[src/rtl/dac_frame_scheduler.sv]
// Paced buffer between ADC_SPI_In and DAC_SPI_Out: queues ADC samples and emits one DAC frame per interval tick.
// Build option: define RAMP_TEST_EN to send a ramp test pattern instead of FIFO samples.
module dac_frame_scheduler #(
    parameter int unsigned SEND_INTERVAL   = 3624,
    parameter int unsigned FIFO_DEPTH_LOG2 = 2,
    parameter logic [7:0]  CHANNEL_CMD     = 8'b00110001,
    parameter logic [15:0] RAMP_STEP       = 16'd64
) (
    input  logic                     clock,
    input  logic                     reset,
    input  logic [15:0]              adc_data,
    input  logic                     adc_data_received,
    input  logic                     dac_busy,
    output logic [23:0]              dac_data,
    output logic                     send,
    output logic [FIFO_DEPTH_LOG2:0] fifo_level,
    output logic                     overflow,
    output logic [15:0]              underrun_count
);
    localparam int DATA_W  = 16;
    localparam int FRAME_W = 24;
    localparam int ADDR_W  = FIFO_DEPTH_LOG2;
    localparam int PTR_W   = FIFO_DEPTH_LOG2 + 1;
    localparam int CNT_W   = $clog2(SEND_INTERVAL);

    localparam logic [CNT_W-1:0] CNT_LAST        = CNT_W'(SEND_INTERVAL - 1);
    localparam logic [PTR_W-1:0] FIFO_FULL_LEVEL = PTR_W'(1 << FIFO_DEPTH_LOG2);
    localparam logic [3:0]       BUSY_WAIT_LAST  = 4'd14;

    if (SEND_INTERVAL < 8) begin : g_bad_interval
        $error("SEND_INTERVAL must be at least 8");
    end
    if (RAMP_STEP == 16'd0) begin : g_flat_ramp
        $warning("RAMP_STEP is zero: the ramp pattern will be constant");
    end

    typedef enum logic [2:0] {
        IDLE,
        LOAD,
        SEND,
        WAIT_BUSY,
        WAIT_DONE
    } state_t;

    function automatic logic [15:0] sat_inc16(input logic [15:0] value);
        return (value == 16'hFFFF) ? value : value + 16'd1;
    endfunction

    state_t              state_q;
    state_t              state_d;
    logic [CNT_W-1:0]    interval_cnt;
    logic                tick;
    logic [PTR_W-1:0]    wr_ptr;
    logic [PTR_W-1:0]    rd_ptr;
    logic                fifo_empty;
    logic                fifo_full;
    logic                push;
    logic                pop;
    logic                overflow_q;
    logic [15:0]         underrun_q;
    logic                underrun_en;
    logic [3:0]          busy_wait_cnt;
    logic [DATA_W-1:0]   load_sample;
    logic [FRAME_W-1:0]  frame_p2;
    logic                vld_p2;

    // Interval counter, free-running regardless of FSM state
    always_ff @(posedge clock) begin
        if (reset) begin
            interval_cnt <= '0;
        end else if (tick) begin
            interval_cnt <= '0;
        end else begin
            interval_cnt <= interval_cnt + CNT_W'(1);
        end
    end

    assign tick = (interval_cnt == CNT_LAST);

    assign fifo_level = wr_ptr - rd_ptr;
    assign fifo_empty = (wr_ptr == rd_ptr);
    assign fifo_full  = (fifo_level == FIFO_FULL_LEVEL);
    // A push into a full FIFO is accepted when the same cycle pops
    assign push       = adc_data_received && (!fifo_full || pop);

`ifdef RAMP_TEST_EN
    logic [DATA_W-1:0] ramp_q;

    assign pop         = 1'b0;
    assign load_sample = ramp_q;

    always_ff @(posedge clock) begin
        if (reset) begin
            ramp_q <= 16'd1;
        end else if (state_q == LOAD) begin
            ramp_q <= ramp_q + RAMP_STEP;
        end
    end
`else
    logic [DATA_W-1:0] fifo_mem [1 << FIFO_DEPTH_LOG2];

    assign pop         = (state_q == LOAD) && !fifo_empty;
    assign load_sample = fifo_mem[rd_ptr[ADDR_W-1:0]];

    always_ff @(posedge clock) begin
        if (push) begin
            fifo_mem[wr_ptr[ADDR_W-1:0]] <= adc_data;
        end
    end
`endif

    always_ff @(posedge clock) begin
        if (reset) begin
            wr_ptr     <= '0;
            rd_ptr     <= '0;
            overflow_q <= 1'b0;
        end else begin
            if (push) begin
                wr_ptr <= wr_ptr + PTR_W'(1);
            end
            if (pop) begin
                rd_ptr <= rd_ptr + PTR_W'(1);
            end
            if (adc_data_received && fifo_full && !pop) begin
                overflow_q <= 1'b1;
            end
        end
    end

    always_ff @(posedge clock) begin
        if (reset) begin
            state_q <= IDLE;
        end else begin
            state_q <= state_d;
        end
    end

    always_comb begin
        state_d     = state_q;
        underrun_en = 1'b0;
        case (state_q)
            IDLE: begin
                if (tick) begin
`ifdef RAMP_TEST_EN
                    state_d = LOAD;
`else
                    if (!fifo_empty) begin
                        state_d = LOAD;
                    end else begin
                        underrun_en = 1'b1;
                    end
`endif
                end
            end
            LOAD:      state_d = SEND;
            SEND:      state_d = WAIT_BUSY;
            WAIT_BUSY: begin
                if (dac_busy) begin
                    state_d = WAIT_DONE;
                end else if (busy_wait_cnt == BUSY_WAIT_LAST) begin
                    state_d = IDLE;
                end
            end
            WAIT_DONE: begin
                if (!dac_busy) begin
                    state_d = IDLE;
                end
            end
            default:   state_d = IDLE;
        endcase
    end

    // Output stage: frame latched in LOAD, send pulse follows in the SEND cycle
    always_ff @(posedge clock) begin
        if (reset) begin
            frame_p2      <= '0;
            vld_p2        <= 1'b0;
            underrun_q    <= '0;
            busy_wait_cnt <= '0;
        end else begin
            vld_p2 <= (state_q == LOAD);
            if (state_q == LOAD) begin
                frame_p2 <= {CHANNEL_CMD, load_sample};
            end
            if (underrun_en) begin
                underrun_q <= sat_inc16(underrun_q);
            end
            if (state_q == WAIT_BUSY) begin
                busy_wait_cnt <= busy_wait_cnt + 4'd1;
            end else begin
                busy_wait_cnt <= '0;
            end
        end
    end

    assign dac_data       = frame_p2;
    assign send           = vld_p2;
    assign overflow       = overflow_q;
    assign underrun_count = underrun_q;

endmodule

[config.mk]
export PLATFORM = asap7
export DESIGN_NAME = dac_frame_scheduler
export DESIGN_NICKNAME = d
export VERILOG_FILES = /design/src/rtl/dac_frame_scheduler.sv
export SDC_FILE = /design/constraint.sdc
export NUM_CORES = 1
export LEC_CHECK = 0
export BUFFER_PORTS_ARGS = -buffer_cell BUFx3_ASAP7_75t_R
export CORE_AREA = 1 1 13.6 13.8
export CORNER = TC
export CTS_CLUSTER_SIZE = 30
export DETAILED_ROUTE_END_ITERATION = 10
export DIE_AREA = 0 0 14.6 14.8
export PLACE_DENSITY_LB_ADDON = 0.12
export SETUP_SLACK_MARGIN = 30.0
export SYNTH_ARGS = -nofsm -noshare
export SYNTH_HDL_FRONTEND = slang
export SYNTH_SLANG_ARGS = --single-unit
export TNS_END_PERCENT = 100
[constraint.sdc]
# times in ps, capacitances in fF
create_clock -name clock -period 870 [get_ports clock]
set_input_delay 174 -clock clock [delete_from_list [all_inputs] [get_ports clock]]
set_output_delay 174 -clock clock [all_outputs]
set_load 3 [all_outputs]
==> impl_results.rst, run 1 <==
.. list-table::
   :header-rows: 1

   * - Metric
     - Value
   * - Avg Inst Size Synth
     - between 0.1 and 0.15 µm²
   * - Slew at the pin closest to its max-slew limit
     - about 200 ps
   * - Number of global-route vias before repair
     - between 5000 and 6000
   * - Clock latency on the worst-skew pair
     - between 80 and 90 ps
   * - Launch point of the critical path
     - rd_ptr[0]$_SDFFE_PP0P_
   * - Ys async rst share
     - 0%
   * - Sum of negative setup slack
     - 0 ps
   * - P&R area growth vs syn
     - 11.8%
   * - Aggregate global-route resource usage
     - a little under a tenth
   * - Part of the power in registers
     - 48.1%
   * - Critical-path maximum fanout
     - between 60 and 70
   * - Reg-to-reg startpoint
     - rd_ptr[0]$_SDFFE_PP0P_
   * - Pin count of the biggest net entering global routing
     - 70
   * - Max capacitance violation total
     - 0
   * - Internal Pwr Total
     - 0.372 mW
   * - Hold_buf cts
     - 0
   * - Arithmetic-cell share of the synthesized area counting full adders, half adders and majority gates
     - 0.242%
   * - Number of top-level design ports
     - 65
   * - Post-CTS Setup Repair Bufs
     - 0
   * - Slowest cell on crit path
     - FAx1
   * - P per Cell Area
     - a little over 5000 nW/µm²
   * - Basic-gate share of the synthesized area counting and, or, nand and nor cells
     - about a quarter
   * - Area of the die
     - roughly 220 µm²
   * - Remaining DRCs
     - 0
   * - Drt wl/cell
     - 1.94 µm
   * - Startpoint types
     - flop
   * - Antenna diode instance count
     - 0
   * - CTS root buffer
     - BUFx4
   * - Combinational cell fraction of total power
     - between 10% and 20%
   * - Xor/xnor share of the synthesized area
     - 2.11%
   * - Path type of the worst setup path
     - reg -> out
   * - Switching power of the nets
     - ~0.12 mW
   * - Cell count after synthesis
     - slightly below 700
   * - Net count, final
     - ~750
   * - Fraction of the mapped netlist area in compound gates
     - 19.6%
   * - Final HPWL from detailed placement
     - approximately 1100 µm
   * - Flip-flop cell with the highest count after synthesis
     - DFFHQNx1
   * - Starting density of the core
     - between 50% and 60%
   * - Most frequent standard cell in the layout excluding fill and tap cells
     - DFFHQNx1
   * - PortBufs
     - between 50 and 60
   * - Ratio of cells with drive above 1 in the final layout
     - between 20% and 30%
   * - Number of H-tree branching levels
     - 4
   * - Time the final worst path needs with I/O delays and setup
     - 617 ps
   * - RSZ-0062 raised after global routing
     - false
   * - IR drop worst, VDD
     - between 1500 and 2000 µV
   * - Kind of cell adding the most delay to the critical path
     - buffers and inverters
   * - Synthesis warning total
     - 2
   * - Number of synthesized register bits
     - 124
   * - Synth Cell Area
     - around 84 µm²
   * - Per-cell via count in the routed design
     - around 7.1
   * - Detailed-router iteration count before antenna repair
     - 4
   * - Clock power frac
     - a little under two fifths
   * - Global-route wire length before repair
     - roughly 2600 µm
   * - Largest stage delay on the critical path
     - 95 ps
   * - Largest family of logic cells by synthesized area
     - simple AND/OR/NAND/NOR gates
   * - Worst min-delay path class
     - reg -> reg
   * - Starting DRT DRC Count
     - 99
   * - Final wirelength
     - ~1600 µm
   * - Period utilization
     - between 70% and 80%
   * - Switching Share
     - about a quarter
   * - Height of the chip
     - between 10 and 15 µm
   * - Maximum clock skew at final layout
     - 10.0 ps
   * - Remaining antenna violation count after routing
     - 0
   * - Num rows
     - between 40 and 50
   * - Cell-by-cell listing of the critical path
     - BUFx3, OR2x2, FAx1, INVx1, BUFx3
   * - Category of the worst setup path capture point
     - output pin
   * - Fin. max-slew vios
     - 0
   * - Total buffers and inverters traversed by the critical path
     - 3
   * - Sequential-to-total area share from yosys stat
     - 42.9%
   * - Number of clock buffers inserted by TritonCTS
     - 17
   * - Count of final hold-check violations
     - 0
   * - Final estimated routing congestion in global placement
     - about 0.53
   * - Run status
     - finished, final reports clean
   * - Buffers from clock root to sink, at most
     - 2
   * - Total leakage power
     - 88.8 nW
   * - Post-cts resize count
     - 0
   * - Overall overflow remaining after global route
     - 0
   * - Tot Pwr
     - between 0.4 and 0.5 mW
   * - Die width
     - around 15 µm
   * - TritonCTS clock tree
     - done
   * - Count of vias placed by the detailed router
     - a little under 6000
   * - WP data required
     - 696 ps
   * - Number of distinct library cells after synthesis
     - 29
   * - Floorplan core area
     - 159 µm²
   * - Post-CTS clock slew at the launch and capture registers of the worst setup and hold paths
     - between 10 and 15 ps
   * - Crit path DAT
     - between 400 and 500 ps
   * - Most common cell on crit path
     - BUFx3
   * - Startpoint of the most critical hold path
     - underrun_count[5]$_SDFFE_PP0P_
   * - Relative slew margins
     - roughly two fifths
   * - Number of failing setup endpoints in the final timing report
     - 0
   * - Most used cells in the layout excluding fill and tap cells
     - DFFHQNx1, INVx1, AND3x1
   * - Highest achievable clock rate
     - 1620 MHz
   * - Clock net sink count
     - ~120
-- per-stage QoR --
step | cells | setup slack [ps] | util (%) | hold WS, ps | cell area (µm²)
floorplan | 691 | 423 | - | 54.3 | 84.5
global placement | 801 | 337 | 56.1 | 56.6 | 89.2
detailed placement | 801 | 332 | 56.1 | 58.0 | 89.2
CTS | 832 | 253 | 59.3 | 58.1 | 94.3
global route | 832 | 231 | 59.3 | 60.8 | 94.3
finish | 832 | 253 | 59.3 | 58.4 | 94.3
-- worst reg2reg max path: cells and delay by family, from the launching register on --
kind	cells	stage delay, ps
buffers and inverters	1	90
DFF	1	54
AOI/OAI and AO/OA	2	129
and+or+nand+nor	3	169
adders and majority gates	1	96
-- cell families after synthesis --
| group | count (synthesis) |
|---|---|
| and+or+nand+nor | 232 |
| buffers and inverters | 163 |
| AOI/OAI and AO/OA | 155 |
| DFF | 124 |
| xor gates and xnor gates | 11 |
| adders and majority gates | 1 |
| other | 1 |
-- routing by layer --
| layer | track usage, % | wire length [µm] | vias to the layer above |
|---|---|---|---|
| M6 | 0 | 0 | 0 |
| M4 | 3.30 | 145 | 51 |
| M3 | 18.4 | 763 | 342 |
| M1 | - | - | 2379 |
| M7 | 0 | 0 | - |
| M2 | 21.4 | 662 | 3168 |
| M5 | 2.69 | 41 | 0 |
-- worst paths after layout --
check | to | slack, ps | cells past startpoint
setup / recovery | fifo_level[1] | 253 | 5
hold / removal | underrun_count[5]$_SDFFE_PP0P_ | 58 | 1
setup reg to reg | fifo_mem[0][14]$_DFFE_PP_ | 320 | 7
hold reg to reg | underrun_count[5]$_SDFFE_PP0P_ | 58 | 1
-- sequential cells by signal, indices dropped and copies added, names as in the netlist --
register	cells
fifo_mem	64
state_q	3
interval_cnt	12
overflow	1
underrun_count	16
wr_ptr	3
dac_data	17
busy_wait_cnt	4
rd_ptr	3
send	1
-- cells in the mapped netlist (2+ instances only) --
| cell type | n | area (µm²) |
|---|---|---|
| OAI21x1 | 11 | 1.28 |
| OR5x1 | 6 | 0.700 |
| OA31x2 | 2 | 0.437 |
| DFFHQNx1 | 124 | 36.2 |
| AND5x1 | 4 | 0.467 |
| AOI21x1 | 5 | 0.583 |
| OR2x2 | 12 | 1.05 |
| OR3x1 | 49 | 4.29 |
| OR4x1 | 12 | 1.22 |
| XNOR2x2 | 4 | 0.642 |
| AND3x1 | 69 | 6.04 |
| AND2x2 | 16 | 1.40 |
| AO31x2 | 2 | 0.467 |
| INVx1 | 116 | 5.07 |
| OA21x2 | 23 | 2.35 |
| AND4x1 | 7 | 0.714 |
| OA211x2 | 55 | 6.42 |
| BUFx2 | 44 | 3.21 |
| AO21x1 | 56 | 4.90 |
| XOR2x2 | 6 | 0.962 |
| BUFx6f | 2 | 0.292 |
| NAND2x1 | 46 | 4.02 |
| NOR2x1 | 10 | 0.875 |
-- cell type report --
type                       count  area (µm²)
timing repair buffer          62        5.42
clock inverter                 3       0.219
inverter                     117        5.16
clock buffer                  28        4.91
tap                           94        2.74
fill                         874        64.7
tie                            5       0.219
multi-input combinational    399        39.5
sequential                   124        36.2
-- power groups by stage --
| stage | clock (mW) | sequential, mW | combinational [mW] |
|---|---|---|---|
| 3_5_place_dp | 0 | 0.240 | 0.0729 |
| 2_1_floorplan | 0 | 0.238 | 0.0652 |
| 3_3_place_gp | 0 | 0.240 | 0.0719 |
| 6_report | 0.180 | 0.234 | 0.0734 |
| 4_1_cts | 0.182 | 0.235 | 0.0735 |
| 5_1_grt | 0.188 | 0.236 | 0.0781 |
Note: power is estimated with default switching activity, not from simulation.
==> run 2, diff against run 1 <==
- clock period: 870 -> 540 ps (I/O delays scaled with it)
==> run 2 against run 1 <==
Sequential power is 61% higher. Clock-buffer cell count increased by 2. Global-route usage rose by 0.27 points. Final cell count up 0.36%. Via count up 0.13%. Clock power increased by 66%. Critical path depth up 1. Total power is 63% higher. Combinational power up 62%. Die area unchanged. Sequential share of layout area down 0.15 points. Critical path type unchanged. Critical endpoint is now fifo_level[2].
==> impl_results.rst, run 2 (synthesized netlist as in run 1, its figures left out) <==
.. list-table::
   :header-rows: 1

   * - Metric
     - Value
   * - Clock net sink count
     - ~120
   * - Hold Path Depth
     - 2
   * - Remaining antenna violation count after routing
     - 0
   * - Antenna diode instance count
     - 0
   * - Height of the chip
     - around 15 µm
   * - Num rows
     - 47
   * - Per-cell via count in the routed design
     - slightly above 7
   * - Buffers from clock root to sink, at most
     - 2
   * - Critical-path maximum fanout
     - 4
   * - Relative slew margins
     - 26.6%
   * - RSZ-0062 raised after global routing
     - false
   * - Total placed instance area
     - 89.4 µm²
   * - Highest achievable clock rate
     - 2330 MHz
   * - IR drop worst, VDD
     - 2650 µV
   * - Post-CTS Setup Repair Bufs
     - 0
   * - Overall overflow remaining after global route
     - 0
   * - Area of the die
     - between 200 and 250 µm²
   * - CTS root buffer
     - BUFx4
   * - Max capacitance violation total
     - 0
   * - Number of H-tree branching levels
     - 4
   * - Post-route cell area
     - about 95 µm²
   * - Net count, final
     - 749
   * - Count of placed standard cells in the final layout, fillers left out
     - ~840
   * - Post-CTS clock slew at the launch and capture registers of the worst setup and hold paths
     - around 14 ps
   * - Detailed-router iteration count before antenna repair
     - 4
   * - Max reg flops
     - 64
   * - Total leakage power
     - 89.5 nW
   * - Fin. max-slew vios
     - 0
   * - Ratio of cells with drive above 1 in the final layout
     - roughly 30%
   * - Remaining DRCs
     - 0
   * - Clock latency on the worst-skew pair
     - roughly 83 ps
   * - Sum of negative setup slack
     - 0 ps
   * - TritonCTS clock tree
     - done
   * - Number of global-route vias before repair
     - about 5600
   * - Slew at the pin closest to its max-slew limit
     - 235 ps
   * - Routed length on M3
     - just under 800 µm
   * - Die width
     - around 15 µm
   * - Count of vias placed by the detailed router
     - roughly 6000
   * - Path type of the worst setup path
     - reg -> out
   * - Number of top-level design ports
     - 65
   * - Post-cts resize count
     - 0
   * - P per Cell Area
     - 8400 nW/µm²
   * - Run status
     - finished, final reports clean
   * - Count of final hold-check violations
     - 0
   * - FF-to-FF path depth
     - 8
   * - Global-route wire length before repair
     - roughly 2600 µm
   * - Detailed-routed wire length on M4
     - between 100 and 150 µm
   * - Time the final worst path needs with I/O delays and setup
     - about 430 ps
   * - Most frequent standard cell in the layout excluding fill and tap cells
     - DFFHQNx1
   * - Pin count of the biggest net entering global routing
     - a little under 70
   * - Floorplan core area
     - roughly 160 µm²
   * - Final HPWL from detailed placement
     - 1060 µm
   * - Worst min-delay path class
     - in -> reg
   * - Starting density of the core
     - between 50% and 60%
   * - Startpoint types
     - flop
   * - Wl on M2
     - around 660 µm
   * - Crit path DAT
     - approximately 320 ps
   * - Aggregate global-route resource usage
     - under 10%
   * - Final wirelength
     - 1640 µm
   * - Most used cells in the layout excluding fill and tap cells
     - DFFHQNx1, INVx1, AND3x1
   * - Total instance count after detailed placement
     - 803
   * - Final estimated routing congestion in global placement
     - just over 0.5
   * - Hold_buf cts
     - 0
   * - Maximum clock skew at final layout
     - 4.49 ps
   * - Starting DRT DRC Count
     - between 100 and 150
   * - Tot Pwr
     - ~0.80 mW
   * - Category of the worst setup path capture point
     - output pin
   * - Number of failing setup endpoints in the final timing report
     - 0
   * - Number of clock buffers inserted by TritonCTS
     - 17
   * - PortBufs
     - 59
   * - Period utilization
     - approximately four fifths
   * - WP data required
     - 432 ps
   * - Drt wl/cell
     - around 2 µm
   * - P&R area growth vs syn
     - 12.3%
==> run 2: report_power, final <==
group / internal, mW / switching [mW]
combinational: 0.0618 / 0.0570
sequential: 0.355 / 0.0227
clock: 0.191 / 0.108
total: 0.608 / 0.188
==> run 2: metal layers <==
layer / track usage, % / part of all wire, %
M7: 0 / 0
M6: 0 / 0
M5: 3.18 / 3.3
M4: 3.05 / 8.0
M3: 19.3 / 49
M2: 21.6 / 40
==> run 2: final timing paths <==
path                             startpoint                              to  slack [ps]
max                  wr_ptr[0]$_SDFFE_PP0P_                   fifo_level[2]         112
min                                   reset         state_q[0]$_SDFFE_PP0P_          48
max reg2reg          wr_ptr[0]$_SDFFE_PP0P_        fifo_mem[2][5]$_DFFE_PP_         126
min reg2reg  underrun_count[5]$_SDFFE_PP0P_  underrun_count[5]$_SDFFE_PP0P_          57
==> run 2: worst max-delay path: stages, from the launching register on <==
cell      delay, ps
DFFHQNx1         65
INVx1            24
OR2x2            30
FAx1             24
XNOR2x2          47
INVx1            21
BUFx3            26
==> run 2: layout make-up <==
type / count / area, µm²
inverters: 117 / 5.16
flip-flops and latches: 124 / 36.2
fillers: 892 / 64.3
tie cells: 5 / 0.219
multi-input cells: 399 / 39.5
clock inverters: 2 / 0.146
repair buffers: 64 / 5.60
well taps: 94 / 2.74
clock buffers: 30 / 5.19
==> run 2: through the flow <==
stage / utilization (%) / setup slack [ps] / hold slack, ps
5_1_grt: 59.6 / 99.2 / 44.8
3_5_place_dp: 56.2 / 125 / 57.6
4_1_cts: 59.6 / 110 / 46.2
2_1_floorplan: - / 93.4 / 54.3
6_report: 59.6 / 112 / 48.2
3_3_place_gp: 56.2 / 131 / 56.3
==> run 3, diff against run 2 <==
- clock period: 540 -> 340 ps (I/O delays scaled with it)
==> run 3 against run 2 <==
The flow now finishes with violations (negative setup slack). Via count is 7.7% higher. Clock-buffer cell count is 4 lower. Critical path depth stayed put. Sequential cell count stayed put.
==> impl_results.rst, run 3 (synthesized netlist as in run 1, its figures left out) <==
.. list-table::
   :header-rows: 1

   * - Metric
     - Value
   * - Worst min-delay path class
     - in -> reg
   * - Number of global-route vias before repair
     - 5836
   * - IR drop worst, VDD
     - between 4000 and 5000 µV
   * - Fin. max-slew vios
     - 0
   * - Least setup slack across all paths after layout
     - -20.1 ps
   * - TritonCTS clock tree
     - done
   * - Critical-path maximum fanout
     - 2
   * - Height of the chip
     - between 10 and 15 µm
   * - P per Cell Area
     - 12500 nW/µm²
   * - Final HPWL from detailed placement
     - 1080 µm
   * - Starting density of the core
     - between 50% and 60%
   * - P&R area growth vs syn
     - 20.5%
   * - Clock net sink count
     - between 100 and 150
   * - Detailed-router iteration count before antenna repair
     - 4
   * - Total instance count after detailed placement
     - 821
   * - Combinational cell fraction of total power
     - about 17%
   * - CTS root buffer
     - BUFx4
   * - Highest achievable clock rate
     - 2780 MHz
   * - Most common cell on crit path
     - INVx1
   * - Run status
     - finished, violations left
   * - Aggregate global-route resource usage
     - a little over a tenth
   * - Launch point of the critical path
     - wr_ptr[0]$_SDFFE_PP0P_
   * - Post-CTS clock slew at the launch and capture registers of the worst setup and hold paths
     - between 10 and 15 ps
   * - Drt wl/cell
     - ~2.1 µm
   * - Total buffers and inverters traversed by the critical path
     - 4
   * - Switching Share
     - roughly 24%
   * - Largest stage delay on the critical path
     - 55 ps
   * - Area of combinational cells with multiple inputs
     - between 40 and 50 µm²
   * - Total placed instance area
     - roughly 91 µm²
   * - Number of H-tree branching levels
     - 4
   * - Most used cells in the layout excluding fill and tap cells
     - DFFHQNx1, INVx1, BUFx3
   * - Starting DRT DRC Count
     - ~90
   * - Sequential standard cell area
     - 36.2 µm²
   * - Global-route wire length before repair
     - roughly 2800 µm
   * - Pin count of the biggest net entering global routing
     - around 70
   * - Total leakage power
     - ~100 nW
   * - Category of the worst setup path capture point
     - output pin
   * - Startpoint of the most critical hold path
     - dac_busy
   * - Slew at the pin closest to its max-slew limit
     - 131 ps
   * - Part of the power in registers
     - between 40% and 50%
   * - Number of top-level design ports
     - 65
   * - Most frequent standard cell in the layout excluding fill and tap cells
     - DFFHQNx1
   * - Clock latency on the worst-skew pair
     - between 80 and 90 ps
   * - Slowest cell on crit path
     - DFFHQNx1
   * - Failing checks
     - negative setup slack
   * - Period utilization
     - 106%
   * - Num rows
     - 47
   * - Path type of the worst setup path
     - reg -> out
   * - Die width
     - 14.6 µm
   * - Filler cell count in the final layout
     - slightly below 900
   * - Clock power frac
     - roughly 36%
   * - Relative slew margins
     - 59.2%
   * - Buffers from clock root to sink, at most
     - 2
   * - Remaining DRCs
     - 0
   * - Ratio of cells with drive above 1 in the final layout
     - between 30% and 40%
   * - Internal Pwr Total
     - between 0.9 and 1 mW
   * - Startpoint types
     - flop
   * - Number of failing setup endpoints in the final timing report
     - 48
   * - PortBufs
     - between 50 and 60
   * - Kind of cell adding the most delay to the critical path
     - buffers and inverters
   * - WP data required
     - about 270 ps
   * - Overall overflow remaining after global route
     - 0
   * - Final wirelength
     - 1830 µm
   * - Count of placed standard cells in the final layout, fillers left out
     - 879
   * - Final cell utilization of the core
     - 63.9%
   * - Maximum clock skew at final layout
     - 7.26 ps
   * - Remaining antenna violation count after routing
     - 0
   * - Count of vias placed by the detailed router
     - between 6000 and 7000
   * - Area of the die
     - about 220 µm²
   * - Per-cell via count in the routed design
     - ~7.3
   * - Number of clock buffers inserted by TritonCTS
     - 17
   * - Cell-by-cell listing of the critical path
     - INVx1, OR2x2, FAx1, INVx1, BUFx3, BUFx6f
   * - Final estimated routing congestion in global placement
     - approximately 0.56
   * - Antenna diode instance count
     - 0
   * - RSZ-0062 raised after global routing
     - true
   * - Post-route cell area
     - about 100 µm²
   * - Crit path DAT
     - approximately 290 ps
   * - Reg-to-reg startpoint
     - wr_ptr[0]$_SDFFE_PP0P_
   * - Switching power of the nets
     - around 0.31 mW
   * - Floorplan core area
     - about 160 µm²
   * - Max capacitance violation total
     - 0
   * - Time the final worst path needs with I/O delays and setup
     - 360 ps
   * - Max reg flops
     - 64
   * - Post-route worst hold slack
     - around 6.8 ps
   * - Net count, final
     - roughly 800
   * - Count of final hold-check violations
     - 0
## run 3: routing by layer
| layer | part of all wire (%) | track usage (%) | wire, µm |
|---|---|---|---|
| M2 | 37 | 22.9 | 680 |
| M3 | 50 | 21.5 | 907 |
| M4 | 11 | 3.53 | 204 |
| M5 | 2.1 | 2.53 | 38 |
| M6 | 0 | 0 | 0 |
| M7 | 0 | 0 | 0 |
## run 3: power by group through the flow
stage	logic (mW)	registers (mW)	clock network, mW
global route	0.226	0.603	0.468
finish	0.214	0.599	0.452
floorplan	0.170	0.608	0
global placement	0.190	0.611	0
CTS	0.207	0.599	0.454
detailed placement	0.192	0.612	0
## run 3: repair_timing
action,4_1_cts,5_1_grt
hold buffers,0,0
gates resized for setup,38,16
setup endpoints to repair,84,104
setup buffers,10,5
pin swaps,46,28
cloned,10,3
## run 3: stage by stage
| step | setup TNS [ps] | setup WS [ps] | power, mW |
|---|---|---|---|
| finish | -315 | -20.1 | 1.27 |
| detailed placement | -124 | -20.7 | 0.804 |
| global route | -1076 | -36.6 | 1.30 |
| global placement | -82.8 | -16.7 | 0.801 |
| floorplan | -2868 | -98.8 | 0.778 |
| CTS | -36.3 | -19.0 | 1.26 |
## run 3: layout make-up
class	count	share of cell area, %
timing repair buffer	103	10.4
clock inverter	4	0.287
tap	94	2.70
multi-input combinational	406	41.1
clock buffer	26	4.61
inverter	117	5.12
sequential	124	35.6
tie	5	0.215
## run 3: final timing paths
check	end	slack [ps]	depth (start not counted)
min	state_q[2]$_SDFFE_PP0P_	7	2
min reg2reg	underrun_count[5]$_SDFFE_PP0P_	58	1
max	fifo_level[1]	-20	6
max reg2reg	fifo_mem[3][11]$_DFFE_PP_	-15	10
